**src/rtl/irq_stim_pkg.sv**
```systemverilog
// Shared encodings for the interrupt stimulus generator: trigger modes,
// channel FSM states, register offsets and CTRL field positions.
package irq_stim_pkg;

  localparam logic [1:0] MODE_OFF      = 2'd0;
  localparam logic [1:0] MODE_DELAY    = 2'd1;
  localparam logic [1:0] MODE_ADDR     = 2'd2;
  localparam logic [1:0] MODE_PERIODIC = 2'd3;

  localparam logic [2:0] ST_IDLE     = 3'd0;
  localparam logic [2:0] ST_ARMED    = 3'd1;
  localparam logic [2:0] ST_FIRE     = 3'd2;
  localparam logic [2:0] ST_WAIT_ACK = 3'd3;
  localparam logic [2:0] ST_DONE     = 3'd4;

  localparam logic [1:0] REG_CTRL   = 2'd0;
  localparam logic [1:0] REG_TARGET = 2'd1;
  localparam logic [1:0] REG_WIDTH  = 2'd2;
  localparam logic [1:0] REG_RSVD   = 2'd3;

  localparam int unsigned CTRL_MODE_LSB  = 0;
  localparam int unsigned CTRL_LEVEL_BIT = 2;

  function automatic logic st_is_busy(input logic [2:0] st);
    return (st == ST_ARMED) || (st == ST_FIRE) || (st == ST_WAIT_ACK);
  endfunction

endpackage

```
**src/rtl/irq_stim_channel.sv**
```systemverilog
// One interrupt channel: config registers, trigger/width counters and the
// IDLE/ARMED/FIRE/WAIT_ACK/DONE state machine.
module irq_stim_channel
  import irq_stim_pkg::*;
#(
  parameter int ADDR_W = 32,
  parameter int PW_W   = 8
) (
  input  logic              clk,
  input  logic              reset,
  input  logic              i_we,
  input  logic [1:0]        i_reg,
  input  logic [ADDR_W-1:0] i_data,
  input  logic [ADDR_W-1:0] i_pc,
  input  logic              i_ack,
  output logic              o_irq,
  output logic              o_irq_nxt,
  output logic              o_busy
);

  localparam logic [ADDR_W-1:0] A_ZERO = {ADDR_W{1'b0}};
  localparam logic [ADDR_W-1:0] A_ONE  = {{(ADDR_W-1){1'b0}}, 1'b1};
  localparam logic [ADDR_W-1:0] A_MAX  = {ADDR_W{1'b1}};
  localparam logic [PW_W-1:0]   P_ZERO = {PW_W{1'b0}};
  localparam logic [PW_W-1:0]   P_ONE  = {{(PW_W-1){1'b0}}, 1'b1};
  localparam logic [PW_W-1:0]   P_MAX  = {PW_W{1'b1}};

  logic [2:0]        r_state, w_state_nxt;
  logic [1:0]        r_mode;
  logic              r_level;
  logic [ADDR_W-1:0] r_target, r_cnt, w_cnt_nxt, w_tgt_m1, w_cnt_inc;
  logic [PW_W-1:0]   r_width, r_wcnt, w_wcnt_nxt, w_wid_max, w_wcnt_inc;
  logic              r_match, r_irq, w_irq_nxt, r_busy;
  logic              w_ctrl_we, w_hold, w_trig, w_done;

  // Any valid write to this channel pre-empts a trigger or ack in the same cycle.
  assign w_ctrl_we  = i_we && (i_reg == REG_CTRL);
  assign w_hold     = i_we && (i_reg != REG_RSVD);
  assign w_tgt_m1   = (r_target == A_ZERO) ? A_ZERO : (r_target - A_ONE);
  assign w_wid_max  = (r_width == P_ZERO) ? P_ONE : r_width;
  assign w_cnt_inc  = (r_cnt == A_MAX) ? r_cnt : (r_cnt + A_ONE);
  assign w_wcnt_inc = (r_wcnt == P_MAX) ? r_wcnt : (r_wcnt + P_ONE);

  assign w_trig = !w_hold && (r_state == ST_ARMED) &&
                  ((r_mode == MODE_ADDR) ? r_match : (r_cnt >= w_tgt_m1));
  assign w_done = !w_hold &&
                  (((r_state == ST_FIRE) && !r_level && (r_wcnt >= w_wid_max)) ||
                   ((r_state == ST_WAIT_ACK) && i_ack));

  // Next-state, counter and interrupt-line logic.
  always_comb begin
    w_state_nxt = r_state;
    w_cnt_nxt   = r_cnt;
    w_wcnt_nxt  = r_wcnt;
    w_irq_nxt   = r_irq;
    if (w_ctrl_we) begin
      w_cnt_nxt  = A_ZERO;
      w_wcnt_nxt = P_ZERO;
      w_irq_nxt  = 1'b0;
      if (i_data[CTRL_MODE_LSB +: 2] != MODE_OFF) begin
        w_state_nxt = ST_ARMED;
      end else begin
        w_state_nxt = ST_IDLE;
      end
    end else if (w_trig) begin
      w_state_nxt = ST_FIRE;
      w_irq_nxt   = 1'b1;
      w_wcnt_nxt  = P_ONE;
    end else if (w_done) begin
      w_irq_nxt = 1'b0;
      w_cnt_nxt = A_ZERO;
      if (r_mode == MODE_PERIODIC) begin
        w_state_nxt = ST_ARMED;
      end else begin
        w_state_nxt = ST_DONE;
      end
    end else begin
      case (r_state)
        ST_ARMED:    w_cnt_nxt = w_cnt_inc;
        ST_FIRE: begin
          if (r_level) begin
            w_state_nxt = ST_WAIT_ACK;
          end else begin
            w_wcnt_nxt = w_wcnt_inc;
          end
        end
        ST_IDLE, ST_WAIT_ACK, ST_DONE: w_state_nxt = r_state;
        default: begin
          w_state_nxt = ST_IDLE;
          w_irq_nxt   = 1'b0;
        end
      endcase
    end
  end

  // Configuration registers.
  always_ff @(posedge clk or posedge reset) begin
    if (reset) begin
      r_mode   <= MODE_OFF;
      r_level  <= 1'b0;
      r_target <= A_ZERO;
      r_width  <= P_ZERO;
    end else if (i_we) begin
      case (i_reg)
        REG_CTRL: begin
          r_mode  <= i_data[CTRL_MODE_LSB +: 2];
          r_level <= i_data[CTRL_LEVEL_BIT];
        end
        REG_TARGET: r_target <= i_data;
        REG_WIDTH:  r_width  <= i_data[PW_W-1:0];
        default:    r_width  <= r_width;
      endcase
    end
  end

  // FSM state, counters, address-match flag and registered outputs.
  always_ff @(posedge clk or posedge reset) begin
    if (reset) begin
      r_state <= ST_IDLE;
      r_cnt   <= A_ZERO;
      r_wcnt  <= P_ZERO;
      r_match <= 1'b0;
      r_irq   <= 1'b0;
      r_busy  <= 1'b0;
    end else begin
      r_state <= w_state_nxt;
      r_cnt   <= w_cnt_nxt;
      r_wcnt  <= w_wcnt_nxt;
      r_match <= (r_state == ST_ARMED) && !w_ctrl_we && (i_pc == r_target);
      r_irq   <= w_irq_nxt;
      r_busy  <= st_is_busy(w_state_nxt);
    end
  end

  assign o_irq     = r_irq;
  assign o_irq_nxt = w_irq_nxt;
  assign o_busy    = r_busy;

endmodule

```
**src/rtl/irq_stim_gen.sv**
```systemverilog
// Multi-channel interrupt stimulus generator: config address decode, one
// channel per interrupt line, and the registered any-interrupt summary.
module irq_stim_gen
  import irq_stim_pkg::*;
#(
  parameter int N_CH   = 4,
  parameter int ADDR_W = 32,
  parameter int PW_W   = 8
) (
  input  logic                      clk,
  input  logic                      reset,
  input  logic [ADDR_W-1:0]         pc_i,
  input  logic                      cfg_we_i,
  input  logic [$clog2(N_CH)+1:0]   cfg_a_i,
  input  logic [ADDR_W-1:0]         cfg_d_i,
  input  logic [N_CH-1:0]           ack_i,
  output logic [N_CH-1:0]           irq_o,
  output logic                      irq_any_o,
  output logic [N_CH-1:0]           busy_o
);

  localparam int CH_W = (N_CH > 1) ? $clog2(N_CH) : 1;

  logic [CH_W-1:0] w_ch;
  logic [1:0]      w_reg;
  logic [N_CH-1:0] w_we, w_irq, w_irq_nxt, w_busy;
  logic            r_any;

  assign w_reg = cfg_a_i[1:0];

  // Channel indices at or above N_CH decode to no channel.
  if (N_CH > 1) begin : g_ch_idx
    assign w_ch = cfg_a_i[$clog2(N_CH)+1:2];
  end else begin : g_ch_one
    assign w_ch = 1'b0;
  end

  for (genvar i = 0; i < N_CH; i++) begin : g_ch
    assign w_we[i] = cfg_we_i && (w_ch == CH_W'(i));

    irq_stim_channel #(
      .ADDR_W (ADDR_W),
      .PW_W   (PW_W)
    ) u_ch (
      .clk       (clk),
      .reset     (reset),
      .i_we      (w_we[i]),
      .i_reg     (w_reg),
      .i_data    (cfg_d_i),
      .i_pc      (pc_i),
      .i_ack     (ack_i[i]),
      .o_irq     (w_irq[i]),
      .o_irq_nxt (w_irq_nxt[i]),
      .o_busy    (w_busy[i])
    );
  end

  // Summary line follows the channels' next-state irq so it lines up with irq_o.
  always_ff @(posedge clk or posedge reset) begin
    if (reset) begin
      r_any <= 1'b0;
    end else begin
      r_any <= |w_irq_nxt;
    end
  end

  assign irq_o     = w_irq;
  assign irq_any_o = r_any;
  assign busy_o    = w_busy;

endmodule
```
**config.mk**
```make
export PLATFORM = asap7
export DESIGN_NAME = irq_stim_gen
export DESIGN_NICKNAME = d
export VERILOG_FILES = /design/src/rtl/irq_stim_pkg.sv /design/src/rtl/irq_stim_channel.sv /design/src/rtl/irq_stim_gen.sv
export SDC_FILE = /design/constraint.sdc
export NUM_CORES = 1
export LEC_CHECK = 0
export ABC_AREA = 1
export BUFFER_PORTS_ARGS = -buffer_cell BUFx4_ASAP7_75t_R
export CORE_ASPECT_RATIO = 0.75
export CORE_UTILIZATION = 55
export CORNER = TC
export CTS_CLUSTER_DIAMETER = 8
export DETAILED_ROUTE_END_ITERATION = 6
export PLACE_DENSITY = 0.86
export SLEW_MARGIN = 0
export SYNTH_ARGS = -nofsm -noshare
export SYNTH_HDL_FRONTEND = slang
export SYNTH_HIERARCHICAL = 1
export SYNTH_MINIMUM_KEEP_SIZE = 0
export SYNTH_SLANG_ARGS = --single-unit
export TNS_END_PERCENT = 20
```
**constraint.sdc**
```tcl
# times in ps, capacitances in fF
create_clock -name clk -period 1716 [get_ports clk]
set_clock_uncertainty 15 [all_clocks]
set_input_delay 171.6 -clock clk [delete_from_list [all_inputs] [get_ports clk]]
set_output_delay 171.6 -clock clk [all_outputs]
set_load 1 [all_outputs]
```
**asap7_excerpts/config.mk**
```make
# Excerpt of asap7/config.mk
# A value set with ?= is a default, which the design's own settings replace.
export DONT_USE_CELLS          = *x1p*_ASAP7* *xp*_ASAP7*
export DONT_USE_CELLS          += SDF* ICG*
export PLACE_DENSITY ?= 0.60
export MIN_ROUTING_LAYER       ?= M2
export MIN_CLK_ROUTING_LAYER   ?= M4
export MAX_ROUTING_LAYER       ?= M7
```
**asap7_excerpts/tech.lef**
```lef
# Excerpt of asap7/lef/asap7_tech_1x_201209.lef
LAYER M1
  TYPE ROUTING ;
  DIRECTION VERTICAL ;
  PITCH 0.036 ;
  WIDTH 0.018 ;
END M1
LAYER M2
  TYPE ROUTING ;
  DIRECTION HORIZONTAL ;
  WIDTH 0.018 ;
  PITCH 0.045 0.036 ;
END M2
LAYER M3
  TYPE ROUTING ;
  DIRECTION VERTICAL ;
  PITCH 0.036 ;
  WIDTH 0.018 ;
END M3
LAYER M4
  TYPE ROUTING ;
  DIRECTION HORIZONTAL ;
  PITCH 0.048 ;
  WIDTH 0.024 ;
END M4
LAYER M5
  TYPE ROUTING ;
  DIRECTION VERTICAL ;
  PITCH 0.048 ;
  WIDTH 0.024 ;
END M5
LAYER M6
  TYPE ROUTING ;
  DIRECTION HORIZONTAL ;
  PITCH 0.064 ;
  WIDTH 0.032 ;
END M6
LAYER M7
  TYPE ROUTING ;
  DIRECTION VERTICAL ;
  PITCH 0.064 ;
  WIDTH 0.032 ;
  TYPE ROUTING ;
  DIRECTION VERTICAL ;
END M7
# Excerpt of asap7/lef/asap7sc7p5t_28_R_1x_220121a.lef
SITE asap7sc7p5t
  CLASS CORE ;
  SIZE 0.054 BY 0.270 ;
END asap7sc7p5t
```
**asap7_excerpts/setRC.tcl**
```tcl
# Excerpt of asap7/setRC.tcl
# Resistance in kohm and capacitance in fF, per um of wire. Final timing uses extracted values instead.
set_layer_rc -layer M2 -resistance 4.62311E-02 -capacitance 1.84542E-01
set_layer_rc -layer M3 -resistance 3.63251E-02 -capacitance 1.53955E-01
set_layer_rc -layer M4 -resistance 2.03083E-02 -capacitance 1.89434E-01
set_layer_rc -layer M5 -resistance 1.93005E-02 -capacitance 1.71593E-01
set_layer_rc -layer M6 -resistance 1.18619E-02 -capacitance 1.76146E-01
set_layer_rc -layer M7 -resistance 1.25311E-02 -capacitance 1.47030E-01
set_wire_rc -signal -resistance 3.23151E-02 -capacitance 1.73323E-01
set_wire_rc -clock -resistance 5.13971E-02 -capacitance 1.44549E-01
```
**asap7_excerpts/cells.lib**
```liberty
/* An excerpt, not the whole library; the values are those that the flow read. Cells: for some kinds
   of gate, the type with the most instances after synthesis of the first run. Some cells of the
   worst setup path after layout of the first run are included. Some of that path's arcs have their
   delay table, with only the index points near the path's slews and loads. Further tables are
   examples, with their first few index points only. All files have the units and conditions of the
   first. Other cells, attributes and tables are omitted. */
/* asap7/lib/NLDM/asap7sc7p5t_AO_RVT_TT_nldm_211120.lib.gz */
library (asap7sc7p5t_AO_RVT_TT_nldm_211120) {
  delay_model : table_lookup;
  capacitive_load_unit (1,ff);
  leakage_power_unit : "1pW";
  time_unit : "1ps";
  voltage_unit : "1V";
  nom_temperature : 25;
  nom_voltage : 0.7;
  operating_conditions (PVT_0P7V_25C) {
    process : 1;
    temperature : 25;
    voltage : 0.7;
  }
  lu_table_template (delay_template_7x7_x1) {
    variable_1 : input_net_transition;
    variable_2 : total_output_net_capacitance;
  }
  cell (AOI21x1_ASAP7_75t_R) {
    area : 0.11664;
    pin (Y) {
      direction : output;
      function : "(!A1 * !B) + (!A2 * !B)";
      timing () {
        related_pin : "A1";
        timing_sense : negative_unate;
        timing_type : combinational;
        cell_rise (delay_template_7x7_x1) {
          index_1 ("5, 10, 20, 40");
          index_2 ("0.36, 0.72");
          values ( \
            "8.22399, 9.76198", \
            "9.4793, 11.0027", \
            "11.3523, 13.1862", \
            "14.0244, 16.2676" \
          );
        }
      }
    }
    pin (A1) {
      direction : input;
      capacitance : 1.11252;
    }
    pin (A2) {
      direction : input;
      capacitance : 0.963289;
    }
    pin (B) {
      direction : input;
      capacitance : 1.13437;
    }
  }
}
/* asap7/lib/NLDM/asap7sc7p5t_INVBUF_RVT_TT_nldm_220122.lib.gz */
library (asap7sc7p5t_INVBUF_RVT_TT_nldm_211120) {
  lu_table_template (delay_template_7x7_x1) {
    variable_1 : input_net_transition;
    variable_2 : total_output_net_capacitance;
  }
  cell (BUFx3_ASAP7_75t_R) {
    area : 0.08748;
    pin (Y) {
      direction : output;
      function : "A";
      timing () {
        related_pin : "A";
        timing_sense : positive_unate;
        timing_type : combinational;
        cell_rise (delay_template_7x7_x1) {
          index_1 ("10, 20, 40");
          index_2 ("46.08, 92.16");
          values ( \
            "77.5072, 138.462", \
            "80.6707, 141.619", \
            "85.9752, 146.954" \
          );
        }
      }
    }
    pin (A) {
      direction : input;
      capacitance : 0.62959;
    }
  }
  cell (INVx1_ASAP7_75t_R) {
    area : 0.04374;
    leakage_power () {
      value : 51.1588;
    }
    pin (Y) {
      direction : output;
      function : "!A";
    }
    pin (A) {
      direction : input;
      capacitance : 0.619928;
    }
  }
  cell (INVx4_ASAP7_75t_R) {
    area : 0.08748;
    pin (Y) {
      direction : output;
      function : "!A";
      timing () {
        related_pin : "A";
        timing_sense : negative_unate;
        timing_type : combinational;
        cell_fall (delay_template_7x7_x1) {
          index_1 ("80, 160, 320");
          index_2 ("11.52, 23.04, 46.08, 92.16");
          values ( \
            "32.7445, 46.9008, 68.0923, 105.41", \
            "43.6063, 62.9161, 92.1205, 134.655", \
            "57.7266, 84.6504, 124.323, 182.389" \
          );
        }
      }
    }
    pin (A) {
      direction : input;
      capacitance : 2.33645;
    }
  }
}
/* asap7/lib/NLDM/asap7sc7p5t_OA_RVT_TT_nldm_211120.lib.gz */
library (asap7sc7p5t_OA_RVT_TT_nldm_211120) {
  lu_table_template (delay_template_7x7_x1) {
    variable_1 : input_net_transition;
    variable_2 : total_output_net_capacitance;
  }
  cell (OAI21x1_ASAP7_75t_R) {
    area : 0.11664;
    pin (Y) {
      direction : output;
      function : "(!A1 * !A2) + (!B)";
      timing () {
        related_pin : "A2";
        timing_sense : negative_unate;
        timing_type : combinational;
        cell_fall (delay_template_7x7_x1) {
          index_1 ("10, 20, 40, 80");
          index_2 ("1.44, 2.88, 5.76");
          values ( \
            "11.2579, 15.4091, 23.6117", \
            "13.4981, 17.8524, 26.0543", \
            "16.9359, 21.9755, 30.9006", \
            "21.7487, 28.0838, 38.6772" \
          );
        }
      }
    }
    pin (A1) {
      direction : input;
      capacitance : 1.1124;
    }
    pin (A2) {
      direction : input;
      capacitance : 0.952497;
    }
    pin (B) {
      direction : input;
      capacitance : 1.25069;
    }
  }
}
/* asap7/lib/NLDM/asap7sc7p5t_SEQ_RVT_TT_nldm_220123.lib */
library (asap7sc7p5t_SEQ_RVT_TT_nldm_220123) {
  lu_table_template (delay_template_7x7) {
    variable_1 : input_net_transition;
    variable_2 : total_output_net_capacitance;
  }
  power_lut_template (passive_power_template_7x1) {
    variable_1 : input_transition_time;
  }
  cell (DFFASRHQNx1_ASAP7_75t_R) {
    area : 0.37908;
    leakage_power () {
      value : 288.555;
    }
    pin (QN) {
      direction : output;
      function : "IQN";
      timing () {
        related_pin : "CLK";
        timing_sense : non_unate;
        timing_type : rising_edge;
        cell_fall (delay_template_7x7) {
          index_1 ("5, 10, 20");
          index_2 ("1.44, 2.88, 5.76");
          values ( \
            "58.133, 67.2161, 80.6453", \
            "59.8579, 68.9454, 82.3745", \
            "63.2169, 72.3062, 85.7377" \
          );
        }
      }
    }
    pin (CLK) {
      direction : input;
      capacitance : 0.462899;
      internal_power () {
        when : "(!D * !RESETN * !SETN * !QN)";
        rise_power (passive_power_template_7x1) {
          index_1 ("5, 10, 20");
          values ( \
            "0.267014, 0.264108, 0.259228" \
          );
        }
      }
    }
    pin (D) {
      direction : input;
      capacitance : 0.561679;
    }
    pin (RESETN) {
      direction : input;
      capacitance : 0.73979;
    }
    pin (SETN) {
      direction : input;
      capacitance : 1.07945;
    }
    ff (IQN,IQNN) {
      clear : "!SETN";
      clocked_on : "CLK";
      next_state : "!D";
      preset : "!RESETN";
    }
  }
}
/* asap7/lib/NLDM/asap7sc7p5t_SIMPLE_RVT_TT_nldm_211120.lib.gz */
library (asap7sc7p5t_SIMPLE_RVT_TT_nldm_211120) {
  lu_table_template (delay_template_7x7_x1) {
    variable_1 : input_net_transition;
    variable_2 : total_output_net_capacitance;
  }
  power_lut_template (power_template_7x7_x1) {
    variable_1 : input_transition_time;
    variable_2 : total_output_net_capacitance;
  }
  cell (NAND2x1_ASAP7_75t_R) {
    area : 0.08748;
    leakage_power () {
      value : 91.2355;
    }
    pin (Y) {
      direction : output;
      function : "(!A) + (!B)";
      timing () {
        related_pin : "B";
        timing_sense : negative_unate;
        timing_type : combinational;
        cell_fall (delay_template_7x7_x1) {
          index_1 ("10, 20, 40, 80");
          index_2 ("0.72, 1.44, 2.88, 5.76");
          values ( \
            "8.14373, 10.2745, 14.4145, 22.6994", \
            "10.2158, 13.1088, 17.7457, 25.9856", \
            "12.9037, 16.8992, 23.1671, 32.7547", \
            "15.9811, 21.3879, 30.0204, 43.0511" \
          );
        }
      }
    }
    pin (A) {
      direction : input;
      capacitance : 0.990183;
    }
    pin (B) {
      direction : input;
      capacitance : 0.990331;
    }
  }
  cell (NOR2x1_ASAP7_75t_R) {
    area : 0.08748;
    leakage_power () {
      value : 82.0628;
    }
    pin (Y) {
      direction : output;
      function : "(!A * !B)";
      timing () {
        related_pin : "B";
        timing_sense : negative_unate;
        timing_type : combinational;
        cell_rise (delay_template_7x7_x1) {
          index_1 ("10, 20, 40");
          index_2 ("0.72, 1.44, 2.88");
          values ( \
            "9.71345, 12.7294, 18.3724", \
            "12.2779, 15.8252, 21.623", \
            "15.6756, 20.4139, 27.8606" \
          );
        }
      }
      internal_power () {
        related_pin : "B";
        rise_power (power_template_7x7_x1) {
          index_1 ("5, 10, 20");
          index_2 ("0.72, 1.44");
          values ( \
            "0.228081, 0.232551", \
            "0.22085, 0.227728", \
            "0.215885, 0.21955" \
          );
        }
      }
    }
    pin (A) {
      direction : input;
      capacitance : 1.00136;
    }
    pin (B) {
      direction : input;
      capacitance : 1.01718;
    }
  }
}
```
# Word level (Yosys, flattened, before mapping)
# Cells that the tools add are included.
# totals
register_bits	357
inputBits	75
out_inout_bits	9
wordCells	352
# classes
add_sub_neg	12
order_cmp	8
n_eq_ne	74
muxes	97
n_reduce_logical	120
# ops
cell	count
two-way mux 32 bit	24
two-way mux 8 bit	28
adder 32 x 1 -> 32 bit, second input constant	4
== test 32 bit	4
== test 32 bit, second input constant	4
greater-or-equal comparator 32 bit	4
zero test 32 bit	4
subtractor 32 x 1 -> 32 bit, second input constant	4
two-way mux 3 bit	20
== test 3 x 2 -> 1 bit, second input constant	16
logical AND 1 bit	44
inequality test 3 x 1 -> 1 bit, second input constant	12
adder 8 x 1 -> 8 bit, second input constant	4
== test 8 bit, second input constant	4
greater-or-equal comparator 8 bit	4
zero test 8 bit	4
== test 3 x 1 -> 1 bit, second input constant	8
one-hot mux 3 bit (2 select lines)	4
AND reduction 2 bit	12
nonzero test 3 bit	8
== test 2 bit, second input constant	11
two-way mux 1 bit	21
OR reduction 4 bit	5
OR reduction 5 bit	4
other kinds (12)	54

# Depth between registers and ports, before layout
# Gate-level depths: netlist of the first run.
# depth
ltp_word	12
ltp_mapped	23
depth_no_buf	20

# Cells and area by module
# The synthesis of the first run kept the hierarchy.
# by_module_without_submodules
mod	instances	cells_per_inst	area_each_um2
irq_stim_channel (g_ch[1].u_ch ...)	2	977	125.155
irq_stim_channel (g_ch[3].u_ch)	1	970	122.224
irq_stim_channel (g_ch[0].u_ch)	1	929	116.596
irq_stim_gen	1	14	1.531

# Least setup slack after synthesis of the first run
# Ideal clock, no wire load.
# synth_timing
kind	register -> register
startpoint	register g_ch[3].u_ch.r_target[0]
endpoint	register g_ch[3].u_ch.r_cnt[12]
setup_ps	20.6
arrival_time_ps	526.5
required_ps	1680.4
path_slack_ps	1153.9
stages_incl_launch_ff	19
path_buffers	1
period_less_slack_ps	562.1
cell_sequence	DFFASRHQNx1 NAND2x2 NOR2x2 NAND2x1 NOR2x1 NAND3x2 NOR2x1 INVx1 AOI21x1 AND2x2 OAI21x1 NOR2x1 NAND3x1 NOR2x1 OAI21x1 AND2x4 BUFx12f NAND2x2 NAND2x2
# synth_between
elab_chain_len	7
# synth_rtl
item	line_no	source
from (decl)	irq_stim_channel.sv:31	logic [ADDR_W-1:0] r_target, r_cnt, w_cnt_nxt, w_tgt_m1, w_cnt_inc;
from (signal assigned)	irq_stim_channel.sv:109	REG_TARGET: r_target <= i_data;
subtractor 32 x 1 -> 32 bit or zero test 32 bit (tied branches)	irq_stim_channel.sv:39	assign w_tgt_m1 = (r_target == A_ZERO) ? A_ZERO : (r_target - A_ONE);
two-way mux 32 bit (*)	irq_stim_channel.sv:39	
greater-or-equal comparator 32 bit (*)	irq_stim_channel.sv:45	((r_mode == MODE_ADDR) ? r_match : (r_cnt >= w_tgt_m1));
two-way mux 1 bit (*)	irq_stim_channel.sv:45	
logical AND 1 bit (*)	irq_stim_channel.sv:44	assign w_trig = !w_hold && (r_state == ST_ARMED) &&
inequality test 2 x 1 -> 1 bit (no line) (*)	-	
AND reduction 3 bit (no line) (*)	-	
to (signal assigned)	irq_stim_channel.sv:127	r_cnt <= w_cnt_nxt;
to (decl)	irq_stim_channel.sv:31	
# Every way passes the cells marked *; elsewhere a longest branch is shown, timed or not.
# A chain may end at the register's enable or synchronous reset.

# Worst setup path after layout of the first run
# layout_timing
startpoint	register g_ch[1].u_ch.r_target[0]
endpoint	register r_any, in the netlist irq_any_o
# layout_between
elab_chain_len	8
# layout_rtl
item	line_no	source
from (decl)	irq_stim_channel.sv:31	
from (signal assigned)	irq_stim_channel.sv:109	
subtractor 32 x 1 -> 32 bit or zero test 32 bit (tied branches)	irq_stim_channel.sv:39	
two-way mux 32 bit (*)	irq_stim_channel.sv:39	
greater-or-equal comparator 32 bit (*)	irq_stim_channel.sv:45	
two-way mux 1 bit (*)	irq_stim_channel.sv:45	
logical AND 1 bit (*)	irq_stim_channel.sv:44	
two-way mux 1 bit (*)	irq_stim_channel.sv:65	end else if (w_trig) begin
two-way mux 1 bit (*)	irq_stim_channel.sv:56	if (w_ctrl_we) begin
via w_irq_nxt[1]	irq_stim_gen.sv:26	logic [N_CH-1:0] w_we, w_irq, w_irq_nxt, w_busy;
OR reduction 4 bit (*)	irq_stim_gen.sv:63	r_any <= |w_irq_nxt;
to (signal assigned)	irq_stim_gen.sv:63	
to (decl)	irq_stim_gen.sv:27	logic r_any;
# Mark *: on every way through the listed nets, which the timed path passes. The rest lies on a longest branch.

# The excerpt's cells in the synthesized netlist of the first run
# synth_cells_by_type
cell_type	count	area_um2
NOR2x1	519	45.402
INVx1	491	21.476
NAND2x1	377	32.980
DFFASRHQNx1	357	135.332
OAI21x1	246	28.693
AOI21x1	245	28.577
BUFx3	45	3.937
INVx4	5	0.437
other types (36)	1582	193.827
total	3867	490.661

# Cell delays on the worst setup path of the routed design of the first run
# With extracted wires. A load is pins plus wire; the timer also models wire resistance, so a delay can differ from the table's value at that load.
# layout_path_start
kind	register -> register
launch_clock_arrival_ps	98.3
# layout_path_arcs
cell_type	arc	edge_in_out	wire_delay_in_ps	in_slew_ps	load_fF	cell_delay_ps
DFFASRHQNx1	CLK->QN	rise->fall	0.0	17.4	5.55	83.7
NAND2x2	A->Y	fall->rise	0.3	56.6	3.96	32.0
NOR2x2	A->Y	rise->fall	0.3	34.5	5.77	25.6
NAND2x2	A->Y	fall->rise	1.2	30.3	7.99	32.4
NOR2x2	A->Y	rise->fall	1.4	45.8	14.63	44.2
NAND2x2	A->Y	fall->rise	1.1	62.3	23.26	74.4
INVx4	A->Y	rise->fall	2.5	118.5	27.00	58.0
AOI21x1	B->Y	fall->rise	1.8	74.9	4.81	47.6
NAND2x1	B->Y	rise->fall	0.5	62.2	1.22	17.9
NOR2x1	B->Y	fall->rise	0.1	21.7	1.05	14.2
OAI21x1	A2->Y	rise->fall	0.1	20.9	1.86	14.9
NOR2x1	B->Y	fall->rise	0.2	18.2	1.55	15.7
NAND3x1	A->Y	rise->fall	0.2	19.8	1.09	11.9
NOR2x1	B->Y	fall->rise	0.1	16.2	1.23	13.6
NAND2x1	B->Y	rise->fall	0.2	16.9	2.26	14.7
AOI21x1	A1->Y	fall->rise	0.2	19.2	0.69	12.9
BUFx3	A->Y	rise->rise	0.1	17.5	50.18	74.4
INVx8	A->Y	rise->fall	13.4	172.9	45.88	59.5
NAND2x1	A->Y	fall->rise	11.1	92.9	2.12	41.4
NOR2x1	B->Y	rise->fall	0.4	44.1	1.10	18.1
NAND2x1	B->Y	fall->rise	0.1	22.7	0.63	13.4
# layout_path_end
arrival_time_ps	854.0
required_ps	1780.6
path_slack_ps	926.5

==> key figures, run 1 <==
Clock network
  • # resized after CTS: 0
  • CTS tree: built
  • Setup Buffers After CTS: 0
  • Htree depth: 1
  • Skew-Pair Late Insertion Delay: around 100 ps
  • Clk sink count: 357
  • Root Driver: BUFx8
  • Clk pin slew, worst setup/hold paths: 19 ps
  • Clock Tree Buf Depth: 3
  • CTS Buf Count: 24
  • Hold Buf Count CTS: 0

Worst setup path
  • Critical Path AT: about 850 ps
  • Critical path type: register to register
  • R2R cell count: 20
  • CP max FO: 35
  • CP Capture Type: register
  • Required @ worst endpoint: approximately 1800 ps
  • Crit path launch type: register

Floorplanning
  • Die Ht: 27.9 um
  • Die Area: 1020 um^2
  • Placement Rows: 95
  • Starting Density: 0.555
  • Ports: 84
  • Horiz. Die Dim: ~36 um
  • Core area: roughly 900 um^2

Drt
  • DRT Wirelength: between 10 and 15 mm
  • DRT iter0 DRCs: ~900
  • DR pass1 iterations: 4
  • WL M3: approximately 5.0 mm
  • Vias: between 30000 and 40000
  • DR DRC count: 0
  • Number of vias per cell: a little under 8
  • Antenna-violating nets left: 0
  • Post-detailed-route wirelength per cell: 2.55 um
  • M2 WL: just under 4 mm
  • Wire length on M4: 1.91 mm

Cells and area
  • Final Non-Filler Cells: between 4000 and 5000
  • Filler cells: around 4200
  • Nets@finish: between 4000 and 5000
  • # diodes: 0
  • Commonest non-fill, non-tap cell in the layout: NOR2x1
  • Commonest non-fill, non-tap cells in the layout: NOR2x1, INVx1, NAND2x1
  • Register area: approximately 140 um^2
  • Multi-input gate area: about 310 um^2
  • Area grow syn2layout: 5.00%
  • Share of cells above drive strength 1: 0.190

Status
  • Status: finished, final reports clean

Placed design
  • Inst Count DP: around 4400
  • I/O Buffers: slightly above 80
  • Hpwl dp: around 8.6 mm
  • Placement Setup Slack: slightly below 900 ps
  • Routability Congestion: 0.610

Timing
  • Fin crit period: a little under 800 ps
  • Final setup TNS: 0 ps
  • Final setup viols: 0
  • RSZ-0062 raised after global routing: no
  • Slew Limit Fails: 0
  • Final cycle utilization of the critical path: 0.460
  • Slew headroom: 0.127
  • Final hold slack: around 53 ps
  • Worst Max-Slew Pin Slew: between 200 and 300 ps
  • Worst Setup Slack, final: 927 ps
  • Fmax: approximately 1300 MHz
  • Final hold vios: 0

Hold path
  • Hold Path Stages: 1
  • Hold Crit Class: register to register

Power
  • P_int: roughly 0.78 mW
  • Overall Power: between 1.5 and 2 mW
  • Switching share of power: 0.494
  • Sw Pwr: roughly 0.76 mW
  • Clock network fraction of total power: 0.140
  • Maximum vdd drop: 0.00154 V
  • Power Dens Cells: around 3000 nW/um^2
  • Lkg Pwr: 344 nW
  • Sequential share of power: 0.286
  • Combinational share of power: 0.574

Synthesis
  • Area of the mapped netlist: just under 500 um^2
  • Yosys warnings: 36
  • Synthesized area per cell: roughly 0.13 um^2
  • Ranking of synthesized cells by area: DFFASRHQNx1, NOR2x1, XOR2x2, NAND2x1, OAI21x1
  • Synth Instances: slightly below 4000
  • FF+latch count, synth: 357
  • Synth unique cells: 44
  • Synth top area share: 0.276
  • Synth area leader: DFFASRHQNx1
  • Sequential cell area fraction in the yosys report: 0.276

Global routing
  • Vias in the first global route: between 30000 and 40000
  • Gr ovfl total: 0
  • GRT Overall Usage: 0.131
  • First-pass GRT wire length: around 17 mm
  • Pin count of the biggest net entering global routing: just over 70

Job
  • Max-cap violations: 0
## registers in the layout (all words and copies together) (netlist names)
| name | count |
|---|---|
| g_ch.u_ch/r_level | 4 |
| g_ch.u_ch/r_wcnt | 32 |
| g_ch.u_ch/r_target | 128 |
| irq_any_o | 1 |
| g_ch.u_ch/o_busy | 4 |
| g_ch.u_ch/r_match | 4 |
| g_ch.u_ch/r_mode | 8 |
| g_ch.u_ch/r_width | 32 |
| g_ch.u_ch/r_cnt | 128 |
| g_ch.u_ch/r_state | 12 |
| g_ch.u_ch/o_irq | 4 |
## area by class of cell
class,instances,area share
clock buffer,27,0.0153
tie,357,0.0303
tap,238,0.0135
sequential,357,0.263
multi-input combinational,2808,0.608
timing repair buffer,101,0.0195
clock inverter,15,0.00654
inverter,502,0.0438
## kinds of logic (layout without fill, tap and decap cells)
family / count (synthesis) / in the layout / share of synthesized area
buffers and inverters: 697 / 645 / 0.0848
adders and majority gates: 26 / 26 / 0.00695
and+or+nand+nor: 1621 / 1621 / 0.346
xor gates and xnor gates: 264 / 264 / 0.0864
AOI/OAI and AO/OA: 897 / 897 / 0.200
DFF: 357 / 357 / 0.276
other: 5 / 357 / 0.000446
## worst paths after layout
kind	end	startpoint	slack (ps)
max in group asynchronous	g_ch[3].u_ch/r_cnt[23]	reset	1435
setup / recovery	irq_any_o	g_ch[1].u_ch/r_target[0]	927
min in group asynchronous	irq_any_o	reset	67
setup reg to reg	irq_any_o	g_ch[1].u_ch/r_target[0]	927
hold / removal	g_ch[0].u_ch/r_wcnt[7]	g_ch[0].u_ch/r_wcnt[7]	53
hold reg to reg	g_ch[0].u_ch/r_wcnt[7]	g_ch[0].u_ch/r_wcnt[7]	53
## synth_stat cells (all sizes together)
cell type	count
AND4	30
AND3	106
OA221	3
AND5	6
OAI21	246
AO32	3
NAND2	484
OR2	4
AOI211	4
OR3	40
NOR3	115
AOI21	245
XOR2	211
DFFASRHQN	357
BUF	195
INV	502
MAJ	26
NAND3	93
AND2	104
OA211	5
AO221	4
NOR2	598
AO21	281
TIEHI	5
AO22	34
XNOR2	53
OR4	35
OAI22	21
OA21	42
OR5	6
AOI22	9
## layer usage
layer | vias up | global-route usage | share of wire
M1 | 12700 | - | -
M2 | 19200 | 0.343 | 0.35
M3 | 3003 | 0.243 | 0.45
M4 | 220 | 0.0361 | 0.17
M5 | 16 | 0.0197 | 0.026
M6 | 0 | 0 | 0.0019
M7 | - | 0 | 0
## power groups by stage
stage	clock network [mW]	logic, mW	registers [mW]
CTS	0.215	0.880	0.438
global placement	0	0.864	0.440
finish	0.217	0.885	0.441
detailed placement	0	0.878	0.441
global route	0.223	0.923	0.445
floorplan	0	0.879	0.385
## worst max-delay path: stages, from the launching register on
cell         delay [ps]
DFFASRHQNx1          84
NAND2x2              32
NOR2x2               26
NAND2x2              32
NOR2x2               44
NAND2x2              74
INVx4                58
AOI21x1              48
NAND2x1              18
NOR2x1               14
OAI21x1              15
NOR2x1               16
NAND3x1              12
NOR2x1               14
NAND2x1              15
AOI21x1              13
BUFx3                74
INVx8                59
NAND2x1              41
NOR2x1               18
NAND2x1              13
## stage by stage
stage | cell area, um^2 | utilization
final | 515 | 0.583
after global routing | 515 | 0.583
after CTS | 515 | 0.583
after detailed placement | 504 | 0.570
after global placement | 504 | 0.570
after floorplan | 506 | -
Note: power is estimated with default switching activity, not from simulation.
==> inputs of run 2 (changes only) <==
Clock period 1716 ps to 788 ps, I/O delays scaled along.
==> run 2 against run 1 <==
- sequential cell count did not move
- sequential share of layout area is 0.19 points lower
- largest cell class unchanged
- worst hold slack got worse by 48 ps
==> key figures, run 2 (same netlist as run 1, synthesis figures left out) <==
Status
  • Status: finished, final reports clean (unchanged)

Clock network
  • Skew-Pair Late Insertion Delay: 101 ps (was 102 ps)
  • # resized after CTS: 0 (unchanged)
  • Clk pin slew, worst setup/hold paths: 18 ps (was 19 ps)
  • CTS tree: built (unchanged)
  • Htree depth: 1 (unchanged)
  • Setup Buffers After CTS: 0 (unchanged)
  • Clock Tree Buf Depth: 3 (unchanged)
  • Root Driver: BUFx8 (unchanged)
  • CTS Buf Count: 24 (unchanged)
  • Clk sink count: 357 (unchanged)

Drt
  • Vias: 35000 (about the same)
  • WL M3: 5.05 mm (about the same)
  • Post-detailed-route wirelength per cell: 2.49 um (was 2.55 um)
  • DR DRC count: 0 (unchanged)
  • Number of vias per cell: 7.89 (was 7.96)
  • DRT iter0 DRCs: 797 (was 901)
  • DR pass1 iterations: 4 (unchanged)
  • Antenna-violating nets left: 0 (unchanged)
  • M2 WL: 3.82 mm (was 3.97 mm)
  • DRT Wirelength: 11.1 mm (was 11.2 mm)
  • Wire length on M4: 1.93 mm (was 1.91 mm)

Timing
  • Final setup TNS: 0 ps (unchanged)
  • RSZ-0062 raised after global routing: no (unchanged)
  • Final hold vios: 0 (unchanged)
  • Worst Max-Slew Pin Slew: 281 ps (was 279 ps)
  • Slew Limit Fails: 0 (unchanged)
  • Final setup viols: 0 (unchanged)
  • Fin crit period: 702 ps (was 789 ps)
  • Fmax: 1430 MHz (was 1270 MHz)
  • Slew headroom: 0.121 (was 0.127)
  • Final cycle utilization of the critical path: 0.890 (was 0.460)

Placed design
  • Routability Congestion: 0.631 (was 0.610)
  • I/O Buffers: 83 (unchanged)
  • Hpwl dp: 8.56 mm (was 8.58 mm)

Floorplanning
  • Starting Density: 0.555 (unchanged)
  • Die Area: 1020 um^2 (unchanged)
  • Ports: 84 (unchanged)
  • Core area: 884 um^2 (unchanged)
  • Horiz. Die Dim: 36.5 um (unchanged)
  • Placement Rows: 95 (unchanged)
  • Die Ht: 27.9 um (unchanged)

Job
  • Max-cap violations: 0 (unchanged)

Global routing
  • Vias in the first global route: 30000 (was 30300)
  • GRT Overall Usage: 0.128 (was 0.131)
  • First-pass GRT wire length: 16.7 mm (was 17.0 mm)
  • Pin count of the biggest net entering global routing: 74 (was 71)
  • Gr ovfl total: 0 (unchanged)

Cells and area
  • # diodes: 0 (unchanged)
  • Commonest non-fill, non-tap cell in the layout: NOR2x1 (unchanged)
  • Largest registers: g_ch.u_ch/r_cnt (128), g_ch.u_ch/r_target (128) (unchanged)
  • Commonest non-fill, non-tap cells in the layout: NOR2x1, INVx1, NAND2x1 (unchanged)
  • Share of cells above drive strength 1: 0.198 (was 0.190)
  • Area grow syn2layout: 5.75% (was 5.00%)
  • Nets@finish: 4263 (was 4226)

Power
  • Maximum vdd drop: 0.00342 V (was 0.00154 V)
  • Power Dens Cells: 6510 nW/um^2 (was 3000 nW/um^2)
  • Overall Power: 3.38 mW (was 1.54 mW)
  • Lkg Pwr: 348 nW (was 344 nW)

Worst setup path
  • Critical path type: register to register (unchanged)
  • Crit path launch type: register (unchanged)
  • CP Capture Type: register (unchanged)
  • CP max FO: 32 (was 35)
  • Required @ worst endpoint: 852 ps (was 1781 ps)
  • Critical Path AT: 765 ps (was 854 ps)

Hold path
  • Hold Crit Class: input pin to register (was register to register)
[run 2: changes by cell type in the layout (fill, tap and decap cells not counted), moves of 2 or more]
cell	previous run	this run
CKINVDCx6p67	0	2
CKINVDCx10	0	2
BUFx8	3	5
BUFx6f	0	3
BUFx3	18	27
INVx13	1	3
CKINVDCx8	3	1
BUFx2	1	25
[run 2: layout make-up]
type | instances | area (um^2)
Tie cell | 357 | 15.6
Multi-Input combinational cell | 2808 | 313
Sequential cell | 357 | 135
Tap cell | 238 | 6.94
Clock inverter | 16 | 3.70
Timing Repair Buffer | 138 | 13.1
Fill cell | 4229 | 365
Clock buffer | 28 | 8.14
Inverter | 502 | 22.6
[run 2: per-layer routing]
metal	track usage	part of all wire	vias up
M5	0.0158	0.022	18
M6	0	0.0021	4
M3	0.242	0.46	2952
M2	0.328	0.34	19100
M7	0	0.000090	-
M1	-	-	12700
M4	0.0410	0.17	240
[run 2: path summary, 6_finish.rpt]
path                                            from                   endpoint  slack [ps]  cells after the start
max                        g_ch[2].u_ch/r_target[10]     g_ch[2].u_ch/r_cnt[24]          86                     18
min                                      cfg_d_i[16]  g_ch[2].u_ch/r_target[16]           5                      2
max reg2reg                g_ch[2].u_ch/r_target[10]     g_ch[2].u_ch/r_cnt[24]          86                     18
min reg2reg                   g_ch[0].u_ch/r_wcnt[7]     g_ch[0].u_ch/r_wcnt[7]          51                      1
max in group asynchronous                      reset  g_ch[1].u_ch/r_target[15]         577                      4
min in group asynchronous                      reset  g_ch[0].u_ch/r_target[21]           8                      3
[run 2: power breakdown]
group	switching (mW)	leakage [nW]	total (mW)	internal [mW]
Sequential	0.270	60.7	0.953	0.683
Clock	0.246	16.5	0.486	0.240
Combinational	1.14	271	1.94	0.795
[run 2: stage by stage]
step / instance area, um^2 / hold slack, ps / setup WS [ps] / instances / utilization
2_1_floorplan: 506 / 44.4 / 226 / 4219 / -
3_3_place_gp: 505 / 50.9 / 116 / 4375 / 0.572
3_5_place_dp: 505 / 50.3 / 101 / 4375 / 0.572
4_1_cts: 519 / 0.585 / 102 / 4442 / 0.587
5_1_grt: 519 / 1.46 / 66.9 / 4444 / 0.587
6_report: 519 / 4.82 / 86.3 / 4444 / 0.587
[run 2: critical path, stage by stage (launching register included)]
cell and delay (ps):
DFFASRHQNx1 99, NAND2x2 36, NOR2x2 24, NAND2x2 24, NOR2x2 35, NAND2x2 51
INVx4 44, AOI21x1 45, NAND2x1 17, NOR2x1 14, OAI21x1 15, INVx1 13
AOI21x1 11, OAI21x1 14, AOI21x1 16, AOI21x1 32, BUFx3 82, NOR3x1 52
NOR2x2 15
[run 2: what timing repair did]
action	CTS	global route
setup endpoints to repair	0	0
hold buffers	23	2
hold endpoints to repair	94	2
